**src/rtl/dbg_bus_pkg.sv**
```systemverilog
// Shared types and default widths for the core/debug memory-port arbiter.

package dbg_bus_pkg;

   localparam int unsigned DW_DEF    = 32;
   localparam int unsigned AW_DEF    = 32;
   localparam int unsigned DEPTH_DEF = 4;

   typedef enum logic {SRC_CORE = 1'b0, SRC_DBG = 1'b1} src_e;

   typedef enum logic {ARB_IDLE = 1'b0, ARB_HOLD = 1'b1} arb_state_e;

endpackage

```
**src/rtl/mem_port_arbiter_demux_tag_fifo.sv**
```systemverilog
// In-order FIFO of request source ids; head selects where each response goes.

module tag_fifo
   import dbg_bus_pkg::*;
#(
   parameter int unsigned DEPTH = DEPTH_DEF
) (
   input  logic                     clk,
   input  logic                     rst,
   input  logic                     push_i,
   input  src_e                     push_src_i,
   input  logic                     pop_i,
   output src_e                     head_o,
   output logic [$clog2(DEPTH):0]   count_o,
   output logic                     full_o,
   output logic                     empty_o
);

   localparam int unsigned PW = $clog2(DEPTH);
   localparam int unsigned CW = PW + 1;

   src_e            mem_q [DEPTH];
   logic [PW-1:0]   wr_ptr_q, wr_ptr_d;
   logic [PW-1:0]   rd_ptr_q, rd_ptr_d;
   logic [CW-1:0]   count_q, count_d;
   logic            do_push;
   logic            do_pop;

   assign full_o  = (count_q == CW'(DEPTH));
   assign empty_o = (count_q == '0);
   assign do_push = push_i & ~full_o;
   assign do_pop  = pop_i & ~empty_o;
   assign head_o  = mem_q[rd_ptr_q];
   assign count_o = count_q;

   // Pointers wrap naturally since DEPTH is a power of two.
   always_comb begin
      wr_ptr_d = wr_ptr_q;
      rd_ptr_d = rd_ptr_q;
      count_d  = count_q;
      if (do_push) wr_ptr_d = wr_ptr_q + PW'(1);
      if (do_pop)  rd_ptr_d = rd_ptr_q + PW'(1);
      case ({do_push, do_pop})
         2'b10:   count_d = count_q + CW'(1);
         2'b01:   count_d = count_q - CW'(1);
         default: count_d = count_q;
      endcase
   end

   always_ff @(posedge clk) begin
      if (rst) begin
         wr_ptr_q <= '0;
         rd_ptr_q <= '0;
         count_q  <= '0;
      end else begin
         wr_ptr_q <= wr_ptr_d;
         rd_ptr_q <= rd_ptr_d;
         count_q  <= count_d;
      end
   end

   always_ff @(posedge clk) begin
      if (do_push) mem_q[wr_ptr_q] <= push_src_i;
   end

endmodule

```
**src/rtl/mux2_32.sv**
```systemverilog
// Datapath 2:1 mux used to steer each request field; width defaults to 32.

module mux2_32 #(
   parameter int unsigned W = 32
) (
   input  logic         sel_i,
   input  logic [W-1:0] a_i,
   input  logic [W-1:0] b_i,
   output logic [W-1:0] y_o
);

   assign y_o = sel_i ? b_i : a_i;

endmodule

```
**src/rtl/mem_port_arbiter_demux.sv**
```systemverilog
// Shares one memory port between the core (src 0) and debug module (src 1),
// routing each in-order response back to the source that issued it.

module mem_port_arbiter_demux
   import dbg_bus_pkg::*;
#(
   parameter int unsigned DW    = DW_DEF,
   parameter int unsigned AW    = AW_DEF,
   parameter int unsigned DEPTH = DEPTH_DEF
) (
   input  logic                    clk,
   input  logic                    rst,
   input  logic                    core_req_valid,
   output logic                    core_req_ready,
   input  logic [AW-1:0]           core_addr,
   input  logic                    core_we,
   input  logic [DW-1:0]           core_wdata,
   input  logic                    dbg_req_valid,
   output logic                    dbg_req_ready,
   input  logic [AW-1:0]           dbg_addr,
   input  logic                    dbg_we,
   input  logic [DW-1:0]           dbg_wdata,
   output logic                    core_rsp_valid,
   output logic [DW-1:0]           core_rdata,
   output logic                    dbg_rsp_valid,
   output logic [DW-1:0]           dbg_rdata,
   output logic                    mem_req_valid,
   input  logic                    mem_req_ready,
   output logic [AW-1:0]           mem_addr,
   output logic                    mem_we,
   output logic [DW-1:0]           mem_wdata,
   input  logic                    mem_rsp_valid,
   input  logic [DW-1:0]           mem_rdata,
   output logic                    sel,
   output logic [$clog2(DEPTH):0]  outstanding,
   output logic                    err
);

   arb_state_e state_q;
   src_e       sel_q;
   src_e       gnt;
   logic       gnt_valid;
   logic       accept;
   logic       rsp_pop;
   logic       err_q, err_d;
   src_e       fifo_head;
   logic       fifo_full;
   logic       fifo_empty;

   // Debug wins in IDLE; a stalled handshake freezes the registered grant.
   always_comb begin
      gnt = SRC_CORE;
      if (state_q == ARB_HOLD) gnt = sel_q;
      else if (dbg_req_valid)  gnt = SRC_DBG;
   end

   assign sel            = (gnt == SRC_DBG);
   assign gnt_valid      = sel ? dbg_req_valid : core_req_valid;
   assign mem_req_valid  = gnt_valid & ~fifo_full;
   assign accept         = mem_req_valid & mem_req_ready;
   assign core_req_ready = accept & ~sel;
   assign dbg_req_ready  = accept & sel;

   mux2_32 #(.W(AW)) u_mux_addr (
      .sel_i (sel),
      .a_i   (core_addr),
      .b_i   (dbg_addr),
      .y_o   (mem_addr)
   );

   mux2_32 #(.W(DW)) u_mux_wdata (
      .sel_i (sel),
      .a_i   (core_wdata),
      .b_i   (dbg_wdata),
      .y_o   (mem_wdata)
   );

   mux2_32 #(.W(1)) u_mux_we (
      .sel_i (sel),
      .a_i   (core_we),
      .b_i   (dbg_we),
      .y_o   (mem_we)
   );

   tag_fifo #(.DEPTH(DEPTH)) u_tag_fifo (
      .clk        (clk),
      .rst        (rst),
      .push_i     (accept),
      .push_src_i (gnt),
      .pop_i      (rsp_pop),
      .head_o     (fifo_head),
      .count_o    (outstanding),
      .full_o     (fifo_full),
      .empty_o    (fifo_empty)
   );

   // A response with nothing in flight is dropped and flagged.
   assign rsp_pop        = mem_rsp_valid & ~fifo_empty;
   assign core_rsp_valid = rsp_pop & (fifo_head == SRC_CORE);
   assign dbg_rsp_valid  = rsp_pop & (fifo_head == SRC_DBG);
   assign core_rdata     = mem_rdata;
   assign dbg_rdata      = mem_rdata;
   assign err_d          = err_q | (mem_rsp_valid & fifo_empty);
   assign err            = err_q;

   always_ff @(posedge clk) begin
      if (rst) begin
         state_q <= ARB_IDLE;
         sel_q   <= SRC_CORE;
         err_q   <= 1'b0;
      end else begin
         err_q <= err_d;
         case (state_q)
            ARB_IDLE: begin
               if (mem_req_valid && !mem_req_ready) begin
                  state_q <= ARB_HOLD;
                  sel_q   <= gnt;
               end
            end
            ARB_HOLD: begin
               if (accept || !gnt_valid) state_q <= ARB_IDLE;
            end
            default: state_q <= ARB_IDLE;
         endcase
      end
   end

endmodule
```
**config.mk**
```make
export PLATFORM = ihp-sg13g2
export DESIGN_NAME = mem_port_arbiter_demux
export DESIGN_NICKNAME = d
export VERILOG_FILES = /design/src/rtl/dbg_bus_pkg.sv /design/src/rtl/mem_port_arbiter_demux_tag_fifo.sv /design/src/rtl/mux2_32.sv /design/src/rtl/mem_port_arbiter_demux.sv
export SDC_FILE = /design/constraint.sdc
export NUM_CORES = 1
export LEC_CHECK = 0
export BUFFER_PORTS_ARGS = -buffer_cell sg13g2_buf_2
export CAP_MARGIN = 20
export CORE_MARGIN = 25
export CORE_UTILIZATION = 36
export DETAILED_ROUTE_END_ITERATION = 10
export PLACE_DENSITY = 0.93
export SYNTH_ARGS = -nofsm -noshare
export SYNTH_HDL_FRONTEND = slang
export SYNTH_SLANG_ARGS = --single-unit
```
**constraint.sdc**
```tcl
create_clock -name clk -period 2.1 [get_ports clk]
set_input_delay 0.105 -clock clk [delete_from_list [all_inputs] [get_ports clk]]
set_output_delay 0.105 -clock clk [all_outputs]
set_load 0.005 [all_outputs]
```
======== After elaboration in Yosys (flattened, before gate mapping) ========
Memories as Yosys holds them, arrays and structs flattened. A register that Yosys moved wholly into a read port is not among the register bits.
Cells that the tools add are included.
operators by class
  add/subtract/negate cells ............... 4
  eq/ne operators ......................... 3
  reductions and logical operators ........ 7
  multiplexer cells ....................... 14
  bitwise gates (word level) .............. 16
operators by type and width
  operator                                             count
  two-way mux 32 bit                                   2
  bitwise AND 1 bit                                    10
  two-way mux 1 bit                                    8
  one-hot mux 3 bit (2 select lines)                   1
  inverter 1 bit                                       5
  adder 2 x 1 -> 2 bit, second input constant          2
  two-way mux 2 bit                                    2
  adder 3 x 1 -> 3 bit, second input constant          1
  equality test 3 bit, second input constant           1
  logical NOT 3 bit                                    1
  subtractor 3 x 1 -> 3 bit, second input constant     1
  equality test 2 x 1 -> 1 bit, second input constant  1
  equality test 2 bit, second input constant           1
  logical NOT 1 bit                                    2
  one-hot mux 1 bit (2 select lines)                   1
  AND reduction 2 bit                                  1
  nonzero test 2 bit                                   1
  logical AND 1 bit                                    1
  logical OR 1 bit                                     1
  bitwise OR 1 bit                                     1
storage, ports and cells
  register bits ........................... 10
  output and inout port bits .............. 139
  input bits .............................. 168
  memory bits (writable) .................. 4
  memories ................................ 1
memories
  memory            depth  bits a word  read ports  clocked after memory_dff  wr ports  line                                   text
  u_tag_fifo.mem_q  4      1            1           1                         1         mem_port_arbiter_demux_tag_fifo.sv:22  src_e mem_q [DEPTH];

======== Longest topological paths before layout ========
Gate-level depths: netlist (run 1).
  depth after elaboration ................. 8
  mapped depth ............................ 6

======== Modules after synthesis ========
From an unflattened synthesis (run 1), not the netlist that was laid out.
unflattened totals
  cells, all modules ...................... 231
  area, all modules ....................... 3675.9 um^2
modules (own cells, without submodules)
  module                     area each (um^2)  cells an instance  seq. area each (um^2)  instances
  mux2_32 at u_mux_addr ...  765.7             36                 0.0                    2
  tag_fifo                   1273.7            65                 636.9                  1
  mem_port_arbiter_demux     852.7             93                 147.0                  1
  mux2_32 at u_mux_we        18.1              1                  0.0                    1

======== Worst setup path after synthesis (run 1) ========
OpenSTA, ideal clock, no wires.
  path type ............................... reg-to-reg
  start ................................... register u_tag_fifo.count_q[1], in the netlist u_tag_fifo.count_o[1]
  end ..................................... memory u_tag_fifo.mem_q[0] (netlist bit)
  path slack .............................. 1124 ps
  arrival time ............................ 854 ps
  cell stages (with the launch flop) ...... 6
  path buffers ............................ 0
  path through ............................ dfrbpq_1 nor2_2 a21oi_2 nand3_1 nor3_1 mux2_1
between the ends
  longest elaborated chain between the ends .. 7
ends and longest elaborated chain
  what                                         line                                                                 text
  start, declared                              mem_port_arbiter_demux_tag_fifo.sv:25                                logic [CW-1:0] count_q, count_d;
  start signal, assigned                       mem_port_arbiter_demux_tag_fifo.sv:58                                count_q <= count_d;
  equality test 3 bit (*)                      mem_port_arbiter_demux_tag_fifo.sv:29                                assign full_o = (count_q == CW'(DEPTH));
  inverter 1 bit (*)                           mem_port_arbiter_demux_tag_fifo.sv:31, mem_port_arbiter_demux.sv:59
  bitwise AND 1 bit                            mem_port_arbiter_demux.sv:59                                         assign mem_req_valid = gnt_valid & ~fifo_full;
  bitwise AND 1 bit                            mem_port_arbiter_demux.sv:60                                         assign accept = mem_req_valid & mem_req_ready;
  bitwise AND 1 bit (*)                        mem_port_arbiter_demux_tag_fifo.sv:31                                assign do_push = push_i & ~full_o;
  two-way mux 1 bit (*)                        mem_port_arbiter_demux_tag_fifo.sv:63                                if (do_push) mem_q[wr_ptr_q] <= push_src_i;
  two-way mux 1 bit (implied by the code) (*)  mem_port_arbiter_demux_tag_fifo.sv:63
  end, declared                                mem_port_arbiter_demux_tag_fifo.sv:22
Mark *: on every way between the ends. The rest lies on a longest branch, timed or not.

======== Worst setup path in the final report (run 1) ========
  start ................................... register state_q
  end ..................................... output port mem_addr[9]
between the ends
  longest elaborated chain between the ends .. 2
ends and longest elaborated chain
  what                    line                           text
  start, declared         mem_port_arbiter_demux.sv:39   arb_state_e state_q;
  start signal, assigned  mem_port_arbiter_demux.sv:108  state_q <= ARB_IDLE;
  start signal, assigned  mem_port_arbiter_demux.sv:116  state_q <= ARB_HOLD;
  start signal, assigned  mem_port_arbiter_demux.sv:121  if (accept || !gnt_valid) state_q <= ARB_IDLE;
  two-way mux 1 bit       mem_port_arbiter_demux.sv:53   if (state_q == ARB_HOLD) gnt = sel_q;
  two-way mux 32 bit      mux2_32.sv:12                  assign y_o = sel_i ? b_i : a_i;
  end, declared           mem_port_arbiter_demux.sv:29   output logic [AW-1:0] mem_addr,
Every way passes these cells.

==> metrics.csv, run 1 <==
stage;metric;value;unit
run_status;run_status;completed;
synthesis;seq_area_frac_synth;0.2349;
detailed_routing;drt-initial-drc-count;117;
synthesis;synth_area_per_cell;14.32;µm²
sta;drv_fanout;0;
setup_path;required;2.00;ns
setup_path;reg2reg_depth;6;
setup_path;rr_startpoint;u_tag_fifo.count_o[1]$_SDFFE_PP0P_;
global_route;grt_pass1_vias;2197;
sta;min_period_over_period;0.7975;
clocking;postCtsResizedCells;0;
sta;relSlewSlack;0.8491;
clocking;clock_path_buffers;2;
clocking;htreeDepth;2;
die;start_util;0.3696;
synthesis;yosysTopAreaCell;mux2_1;
detailed_routing;drt_pass1_iterations;4;
sta;finalHoldViolCount;0;
power_and_ir_drop;worst_ir_drop_vdd;0.002218;V
finish;nets;575;
die;core.rowCount;25;
placement;port_buffers;210;
setup_path;reg2reg_slack;0.92;ns
synthesis;syn_area;0.003337;mm²
clocking;cts_tree;built;
synthesis;ys_ff_latch;16;
global_route;grt-ovfl-total;0;
clocking;cts_buffers;5;
global_route;grt_usage;0.08586;
detailed_routing;via_per_inst;5.222;
sta;setup_violations;0;
die;tap_cells;0;
finish;antenna_cells;0;
setup_path;arrival;1.57;ns
finish;fillerInstances;541;
setup_path;crit_end;mem_addr[9];
setup_path;start_kind;flip-flop;
clocking;cts.root.buffer_cell;buf_4;
global_route;grt_pass1_wl;19200;µm
synthesis;synth_ff_type;dfrbpq_1;
setup_path;end_kind;output port;
power_and_ir_drop;leakagePower;284.5;nW
global_route;grt_max_degree;9;
finish;seq_area;783.8;µm²
synthesis;syn_inst;233;
placement;place.gp.congestion;0.6716;
placement;pre_cts_ws;0.6085;ns
sta;final.setup.tns;0;ns
sta;period_needed;1.675;ns
finish;syn_to_final_growth;49.27;%
die;die_w;146.3;µm
setup_path;crit_fanout;8;
job;max_cap_viol_count;0;
clocking;clock_latency;0.18;ns
synthesis;yosysUniqueCellTypes;31;
detailed_routing;vias;2115;
sta;finalWorstSetupSlack;0.4253;ns
global_route;antenna_found_initial;0;
die;die_h;146.3;µm
finish;drive_above_1_share;0.5531;
placement;hpwl;13310;µm
die;coreArea;0.009027;mm²
sta;final.setup_skew;0.003300;ns
sta;grt_setup_unrepaired;false;
synthesis;synth_top_area_frac;0.3807;
finish;multi_input_area;0.001943;mm²
die;dieArea;0.02140;mm²
power_and_ir_drop;pwr_density_cell;250.5;mW/mm²
setup_path;startpoint;state_q$_SDFF_PP0_;
clocking;cts.sinks;16;
setup_path;crit_type;reg -> out;
clocking;postCtsSetupBuffers;0;
detailed_routing;wl_per_cell;35.44;µm
clocking;cts_hold_buf;0;
synthesis;synth_area_leaders;mux2_1 38%, dfrbpq_1 23%, buf_1 14%, nor2_1 2.4%, buf_2 2.2%;
die;pin_count;307;
sta;tightest_slew;0.3783;ns
synthesis;yosys_warnings;1;
detailed_routing;ant_nets;0;
detailed_routing;drc_errors;0;
synthesis;synth.most_common_cell;mux2_1;
synthesis;synthTopCellsByCount;70 x mux2_1, 65 x buf_1, 16 x dfrbpq_1, 11 x nor2_1;
worst_hold_path;min_path_type;in -> reg;
sta;fmaxAchievable;597.1;MHz
clocking;clk_pin_slew;0.04;ns
setup_path;reg2reg_to;u_tag_fifo.count_o[2]$_SDFFE_PP0P_;
sta;final-max-slew-violation-count;0;
detailed_routing;routed_wirelength;14350;µm
==> worst min path at each step <==
| stage | startpoint | to | depth (start not counted) |
|---|---|---|---|
| after global placement | mem_rdata[1] | dbg_rdata[1] | 0 |
| final | dbg_req_valid | sel_q$_SDFFE_PP0P_ | 3 |
| after floorplan | dbg_req_valid | sel_q$_SDFFE_PP0P_ | 2 |
| after global routing | dbg_req_valid | sel_q$_SDFFE_PP0P_ | 3 |
| after detailed placement | mem_rdata[1] | dbg_rdata[1] | 0 |
| after CTS | dbg_req_valid | sel_q$_SDFFE_PP0P_ | 3 |
==> layout by cell type, fill, tap and decap left out <==
cell type	n
buf_2	210
mux2_1	70
dfrbpq_1	16
tiehi	16
buf_1	16
nor2_1	11
inv_1	8
nor3_1	7
nand3_1	6
nand2_1	5
nor4_1	5
buf_4	5
a21oi_1	4
xnor2_1	4
nand2_2	2
nor2b_2	2
a22oi_1	2
and2_1	2
a221oi_1	2
o21ai_1	1
a21o_2	1
nor2_2	1
a21oi_2	1
and3_2	1
mux4_1	1
nor3_2	1
nor2b_1	1
xor2_1	1
a21o_1	1
and3_1	1
nand2b_1	1
==> final cells by class <==
| type | count | share of cell area |
|---|---|---|
| Sequential cell | 16 | 0.1574 |
| Tie cell | 16 | 0.02332 |
| Timing Repair Buffer | 226 | 0.4058 |
| Multi-Input combinational cell | 134 | 0.3902 |
| Clock buffer | 5 | 0.01457 |
| Inverter | 8 | 0.008743 |
==> where the power goes <==
group / internal [mW] / switching (mW)
combinational: 0.310 / 0.240
sequential: 0.510 / 0.0289
clock: 0.0872 / 0.0716
total: 0.907 / 0.340
==> cell families (layout without fill, tap and decap cells) <==
group / count (synthesis) / count (layout) / share of synthesized area
buf+inv: 82 / 239 / 0.1805
other cells: 1 / 16 / 0.002175
compound gates: 12 / 12 / 0.04131
flops: 16 / 16 / 0.2349
simple gates: 46 / 46 / 0.1272
xor+xnor: 5 / 5 / 0.02175
mux: 71 / 71 / 0.3921
==> through the flow <==
stage / utilization / instances / hold slack (ns) / area [µm²] / total power, mW
finish: 0.5518 / 405 / 0.1092 / 4981 / 1.248
global route: 0.5518 / 405 / 0.1187 / 4981 / 1.318
CTS: 0.5518 / 405 / 0.1024 / 4981 / 1.253
detailed placement: 0.5437 / 400 / 0.2100 / 4908 / 1.093
global placement: 0.5437 / 400 / 0.2100 / 4908 / 1.073
floorplan: - / 248 / 0.2143 / 3446 / 0.8576
==> per-layer routing <==
layer / wire (µm) / global-route usage / vias up
Metal5: 14 / 0 / -
Metal4: 192 / 0.0002136 / 3
Metal3: 7074 / 0.1495 / 36
Metal2: 7071 / 0.1989 / 992
Metal1: - / - / 1084
==> worst max-delay path, stage by stage, from the launching register on <==
cell	delay [ns]
dfrbpq_1	0.22
o21ai_1	0.33
buf_1	0.27
buf_1	0.25
mux2_1	0.22
buf_2	0.10
(Power assumes the default switching activity.)
==> run 2, diff against run 1 <==
Settings changed: ABC_AREA from default to 1, CORE_UTILIZATION 36 to 33, PLACE_DENSITY 0.93 to 0.88.
Clock period 2.1 ns to 1.8 ns, I/O delays scaled along.
==> run 2 against run 1 <==
  * Sequential share of layout area is 0.42 points higher
  * Combinational power increased by 45%
  * Register-to-register slack got worse by 0.28 ns
  * Largest power group unchanged
  * Non-clock buffer count down 1
  * Critical path type unchanged
  * Largest cell class unchanged
  * Highest routed layer is now Metal4
  * Count of clock-buffer cells in the layout did not move
==> metrics.csv, run 2 <==
stage;metric;value;unit;change
synthesis;yosys.area_share.simple;0.1267;;-0.0005568
detailed_routing;ant_nets;0;;unchanged
sta;final.setup_skew;0.002699;ns;-0.0006007 ns
die;die_w;148.8;µm;+1.7%
clocking;postCtsResizedCells;0;;unchanged
global_route;grt_max_degree;9;;unchanged
clocking;cts.sinks;16;;unchanged
sta;final-max-slew-violation-count;0;;unchanged
setup_path;rr_startpoint;state_q$_SDFF_PP0_;;
run_status;run_status;completed;;
detailed_routing;via_per_inst;5.073;;-2.9%
sta;period_needed;1.408;ns;
power_and_ir_drop;pwr_density_cell;337.2;mW/mm²;+35%
sta;drv_fanout;0;;unchanged
sta;relSlewSlack;0.8995;;+0.05040
clocking;clk_pin_slew;0.04;ns;about the same
sta;fmaxAchievable;710.4;MHz;
setup_path;required;1.71;ns;-0.29 ns
setup_path;reg2reg_to;u_tag_fifo.count_o[0]$_SDFFE_PP0P_;;
synthesis;muxShareOfSynthArea;0.3660;;-0.02608
finish;nets;583;;+1.4%
sta;min_period_over_period;0.7820;;
synthesis;synth_top_area_frac;0.3660;;-0.01466
synthesis;yosysTopAreaCell;mux2_1;;
clocking;htreeDepth;2;;unchanged
synthesis;synth_area_per_cell;13.32;µm²;-7.0%
synthesis;seq_area_frac_synth;0.2432;;+0.008328
die;coreArea;0.009253;mm²;+2.5%
global_route;grt_pass1_wl;18780;µm;-2.1%
die;tap_cells;0;;unchanged
detailed_routing;drc_errors;0;;unchanged
setup_path;start_kind;flip-flop;;
sta;grt_setup_unrepaired;false;;
synthesis;synth_area_leaders;mux2_1 37%, dfrbpq_1 24%, buf_1 15%, nand2_1 5.4%, o21ai_1 3.1%;;
placement;pre_cts_ws;0.5935;ns;-0.01504 ns
job;max_cap_viol_count;0;;unchanged
setup_path;startpoint;state_q$_SDFF_PP0_;;
die;pin_count;307;;unchanged
placement;port_buffers;210;;unchanged
detailed_routing;dr_wl_metal4;164;µm;-15%
detailed_routing;vias;2095;;-0.95%
setup_path;arrival;1.32;ns;-0.25 ns
setup_path;crit_type;reg -> out;;
detailed_routing;drt_pass1_iterations;4;;unchanged
power_and_ir_drop;leakagePower;311.5;nW;+9.5%
synthesis;synthTopCellsByCount;66 x buf_1, 65 x mux2_1, 24 x nand2_1, 16 x dfrbpq_1, 13 x inv_1;;
sta;final.setup.tns;0;ns;unchanged
clocking;cts_tree;built;;
detailed_routing;wl_metal2;6294;µm;-11%
clocking;cts.root.buffer_cell;buf_4;;
setup_path;reg2reg_slack;0.64;ns;-0.28 ns
synthesis;synth_compound_area_frac;0.05068;;+0.009371
synthesis;ys_ff_latch;16;;unchanged
finish;drive_above_1_share;0.5303;;-0.02282
global_route;antenna_found_initial;0;;unchanged
synthesis;synth_ff_type;dfrbpq_1;;
detailed_routing;wl_per_cell;34.36;µm;-3.1%
global_route;grt-ovfl-total;0;;unchanged
power_and_ir_drop;worst_ir_drop_vdd;0.004214;V;+90%
setup_path;end_kind;output port;;
finish;final_common_cell;buf_2;;
detailed_routing;routed_wirelength;14190;µm;-1.1%
synthesis;yosysUniqueCellTypes;19;;-39%
global_route;grt_pass1_vias;2215;;+0.82%
finish;syn_to_final_growth;50.56;%;
setup_path;reg2reg_depth;8;;+2
clocking;postCtsSetupBuffers;0;;unchanged
sta;finalHoldViolCount;0;;unchanged
clocking;clock_path_buffers;2;;unchanged
synthesis;synth.most_common_cell;buf_1;;
die;die_h;148.8;µm;+1.7%
die;core.rowCount;25;;unchanged
setup_path;crit_end;mem_addr[0];;
placement;place.gp.congestion;0.7105;;+5.8%
clocking;cts_hold_buf;0;;unchanged
finish;antenna_cells;0;;unchanged
setup_path;crit_fanout;8;;unchanged
worst_hold_path;min_path_type;in -> reg;;
synthesis;synth-xor-area-share;0.009009;;-0.01274
sta;setup_violations;0;;unchanged
sta;tightest_slew;0.2520;ns;-0.1264 ns
global_route;grt_usage;0.08185;;-0.004009
synthesis;syn_inst;242;;+3.9%
detailed_routing;drt-initial-drc-count;85;;-27%
clocking;clock_latency;0.18;ns;about the same
finish;final_cell_mix;210 x buf_2, 65 x mux2_1, 24 x nand2_1;;
synthesis;yosys_warnings;1;;unchanged
clocking;cts_buffers;5;;unchanged
sta;finalWorstSetupSlack;0.3923;ns;-0.03292 ns
detailed_routing;wl_metal3;7730;µm;+9.3%
placement;hpwl;13120;µm;-1.4%
die;start_util;0.3482;;-0.02141
die;dieArea;0.02215;mm²;+3.5%
synthesis;syn_area;0.003222;mm²;-3.4%
synthesis;synth_comb_area_leader;multiplexers;;
==> run 2: critical path: stages, from the launching register on <==
cell      delay, ns
dfrbpq_1       0.23
nand2_1        0.09
o21ai_1        0.09
buf_1          0.18
buf_1          0.24
mux2_1         0.21
buf_2          0.08
==> run 2: area by class of cell <==
class / instances / area (µm²)
Sequential cell: 16 / 783.8
Tie cell: 16 / 116.1
Timing Repair Buffer: 225 / 2014
Fill cell: 529 / 4402
Multi-Input combinational cell: 136 / 1780
Clock buffer: 5 / 72.58
Inverter: 15 / 85.28
==> run 2: worst min path at each step <==
| stage | from | slack (ns) | endpoint | cells after the start |
|---|---|---|---|---|
| floorplan | mem_rsp_valid | 0.21 | err$_SDFF_PP0_ | 2 |
| global placement | mem_rdata[25] | 0.18 | core_rdata[25] | 0 |
| detailed placement | mem_rdata[25] | 0.18 | core_rdata[25] | 0 |
| CTS | rst | 0.04 | u_tag_fifo.rd_ptr_q[0]$_SDFFE_PP0P_ | 2 |
| global route | rst | 0.04 | u_tag_fifo.rd_ptr_q[0]$_SDFFE_PP0P_ | 2 |
| finish | rst | 0.04 | u_tag_fifo.rd_ptr_q[0]$_SDFFE_PP0P_ | 2 |
==> run 2: kinds of logic after synthesis <==
family,count (synthesis)
multiplexers,65
AO/OA/AOI/OAI,18
buffers and inverters,89
XOR/XNOR,2
flip-flops,16
AND/OR/NAND/NOR,51
other,1
==> run 2: power by group <==
group | switching, mW | total, mW | internal, mW
sequential | 0.0411 | 0.655 | 0.614
clock | 0.0806 | 0.182 | 0.102
combinational | 0.353 | 0.798 | 0.446
total | 0.474 | 1.64 | 1.16
==> run 2: stage by stage <==
step / hold slack (ns) / instance area, µm² / total power, mW / instances / utilization
global placement: 0.1800 / 4779 / 1.435 / 408 / 0.5165
CTS: 0.03767 / 4852 / 1.642 / 413 / 0.5243
floorplan: 0.2063 / 3331 / 1.123 / 257 / -
finish: 0.04431 / 4852 / 1.636 / 413 / 0.5243
global route: 0.03602 / 4852 / 1.735 / 413 / 0.5243
detailed placement: 0.1800 / 4779 / 1.456 / 408 / 0.5165
==> run 2: routing by layer <==
layer	vias up	share of wire	track usage
Metal1	1079	-	-
Metal2	982	0.44	0.1717
Metal3	34	0.54	0.1551
Metal4	0	0.012	0.001677
Metal5	-	0	0
==> run 3, diff against run 2 <==
Settings changed: ABC_AREA 1 to 0, CORE_UTILIZATION 33 to 30, PLACE_DENSITY 0.88 to 0.83.
Clock period 1.8 ns to 1.1 ns, I/O delays scaled along.
==> run 3 against run 2 <==
  * The run now ends with setup timing unresolved
  * Critical path depth up 1
  * Critical endpoint is now mem_wdata[22]
  * Non-clock buffer count up 23
  * Die area up 9.1%
  * Worst hold slack worse by 0.013 ns
  * Worst setup slack worse by 0.50 ns
  * First-iteration DRC count up 20%
==> metrics.csv, run 3 (synthesis results as in run 1) <==
stage;metric;value;unit;change
power_and_ir_drop;swShare;0.2624;;-0.02753
global_route;grt-ovfl-total;0;;unchanged
sta;period_needed;1.203;ns;
die;die_h;155.5;µm;+4.5%
global_route;metal2_usage;0.1613;;-0.01041
finish;fillerInstances;608;;+15%
detailed_routing;via_per_inst;5.232;;+3.1%
setup_path;arrival;1.15;ns;-0.17 ns
worst_hold_path;hold_depth;2;;unchanged
setup_path;end_kind;output port;;
die;pin_count;307;;unchanged
clocking;clock_path_buffers;2;;unchanged
global_route;metal4_usage;0;;-0.001677
run_status;run_status;complete, but fails checks;;
global_route;grt_usage;0.07557;;-0.006284
die;die_w;155.5;µm;+4.5%
clocking;clk_pin_slew;0.04;ns;about the same
detailed_routing;drt_pass1_iterations;4;;unchanged
detailed_routing;drt-initial-drc-count;102;;+20%
clocking;cts.root.buffer_cell;buf_4;;
sta;drv_fanout;0;;unchanged
die;dieArea;0.02417;mm²;+9.1%
clocking;cts.sinks;16;;unchanged
worst_hold_path;min_path_type;in -> reg;;
global_route;grt_most_used_layer;Metal2;;
clocking;cts_buffers;5;;unchanged
die;start_util;0.3124;;-0.03580
sta;finalHoldViolCount;0;;unchanged
finish;final_common_cell;buf_2;;
finish;nets;597;;+2.4%
sta;min_period_over_period;1.093;;
power_and_ir_drop;power;2.608;mW;+59%
sta;tightest_slew;0.1707;ns;-0.08122 ns
job;max_cap_viol_count;0;;unchanged
sta;final.setup_skew;0.003809;ns;+0.001110 ns
placement;place.gp.congestion;0.6637;;-6.6%
finish;fin_util;0.5394;;+0.01510
sta;finalWorstSetupSlack;-0.1028;ns;-0.4951 ns
setup_path;reg2reg_depth;7;;-1
clocking;htreeDepth;2;;unchanged
setup_path;start_kind;flip-flop;;
global_route;antenna_found_initial;0;;unchanged
finish;final_cell_mix;214 x buf_2, 70 x mux2_1, 16 x tiehi;;
placement;hpwl;13120;µm;about the same
finish;stdcell_area;0.005761;mm²;+19%
global_route;grt_pass1_vias;2275;;+2.7%
sta;fmaxAchievable;831.4;MHz;
detailed_routing;ant_nets;0;;unchanged
die;core.rowCount;27;;+8.0%
finish;syn_to_final_growth;72.65;%;
sta;final-max-slew-violation-count;0;;unchanged
clocking;cts_tree;built;;
power_and_ir_drop;combPwrFrac;0.486;;-0.002
finish;drive_above_1_share;0.5925;;+0.06224
power_and_ir_drop;pwr_density_cell;452.7;mW/mm²;+34%
sta;grt_setup_unrepaired;true;;
power_and_ir_drop;worst_ir_drop_vdd;0.007625;V;+81%
power_and_ir_drop;leakagePower;362.5;nW;+16%
run_status;violations;setup timing;;
placement;place_area;0.005033;mm²;+5.3%
sta;relSlewSlack;0.9319;;+0.03239
global_route;grt_max_degree;9;;unchanged
setup_path;crit_fanout;7;;-1
clocking;clock_latency;0.18;ns;about the same
power_and_ir_drop;power.internal;1.923;mW;+66%
placement;port_buffers;210;;unchanged
global_route;grt_pass1_wl;19250;µm;+2.5%
sta;final.setup.tns;-2.213;ns;-2.213 ns
power_and_ir_drop;p_clk_frac;0.115;;+0.004
detailed_routing;vias;2234;;+6.6%
die;coreArea;0.01068;mm²;+15%
setup_path;required;1.04;ns;-0.67 ns
setup_path;crit_type;reg -> out;;
power_and_ir_drop;pwr-share-seq;0.399;;-0.002
sta;setup_violations;46;;+46
global_route;metal3_usage;0.1422;;-0.01286
power_and_ir_drop;netSwitchingPower;684.2;µW;+44%
die;tap_cells;0;;unchanged
detailed_routing;drc_errors;0;;unchanged
finish;antenna_cells;0;;unchanged
detailed_routing;wl_per_cell;34.86;µm;+1.5%
detailed_routing;routed_wirelength;14890;µm;+4.9%
-- run 3: layout make-up --
class / instances / area (µm²) / share of cell area
inverters: 8 / 43.55 / 0.007559
tie cells: 16 / 116.1 / 0.02016
flip-flops and latches: 16 / 787.5 / 0.1367
repair buffers: 248 / 2791 / 0.4844
clock buffers: 5 / 72.58 / 0.01260
multi-input cells: 134 / 1950 / 0.3386
-- run 3: worst paths after layout --
kind	slack, ns	start	to
setup / recovery	-0.10	state_q$_SDFF_PP0_	mem_wdata[22]
hold / removal	0.03	rst	sel_q$_SDFFE_PP0P_
setup reg to reg	0.01	state_q$_SDFF_PP0_	u_tag_fifo.count_o[1]$_SDFFE_PP0P_
hold reg to reg	0.29	err$_SDFF_PP0_	err$_SDFF_PP0_
-- run 3: power groups by stage --
stage               clock network (mW)  logic (mW)  registers (mW)
floorplan                            0       0.596            1.04
global placement                     0        1.04            1.04
detailed placement                   0        1.07            1.05
CTS                              0.308        1.16            1.04
global route                     0.337        1.36            1.05
finish                           0.301        1.27            1.04
-- run 3: critical path, cell delays in order (launching register included) --
cell	delay, ns
dfrbpq_2	0.19
o21ai_1	0.15
buf_2	0.13
buf_8	0.08
buf_1	0.10
buf_8	0.08
mux2_1	0.15
buf_2	0.09
-- run 3: through the flow --
| step | setup slack, ns | cells | hold WS, ns |
|---|---|---|---|
| CTS | -0.09603 | 417 | 0.02940 |
| global route | -0.1810 | 427 | 0.03399 |
| floorplan | 0.1243 | 248 | 0.1635 |
| global placement | 0.06087 | 402 | 0.1100 |
| detailed placement | -0.1551 | 404 | 0.1100 |
| finish | -0.1028 | 427 | 0.03097 |
-- run 3: what timing repair did --
action                                  in CTS  in global routing
hold buffers                                 0                  0
endpoints found under the setup margin      61                 72
gates resized for setup                     27                 21
pin swaps                                    1                  5
setup buffers                                8                 11
-- run 3: metal layers --
| metal | up-vias | wire length, µm | share of wire |
|---|---|---|---|
| Metal4 | 0 | 151 | 0.010 |
| Metal2 | 1073 | 6879 | 0.46 |
| Metal5 | - | 0 | 0 |
| Metal1 | 1124 | - | - |
| Metal3 | 37 | 7857 | 0.53 |
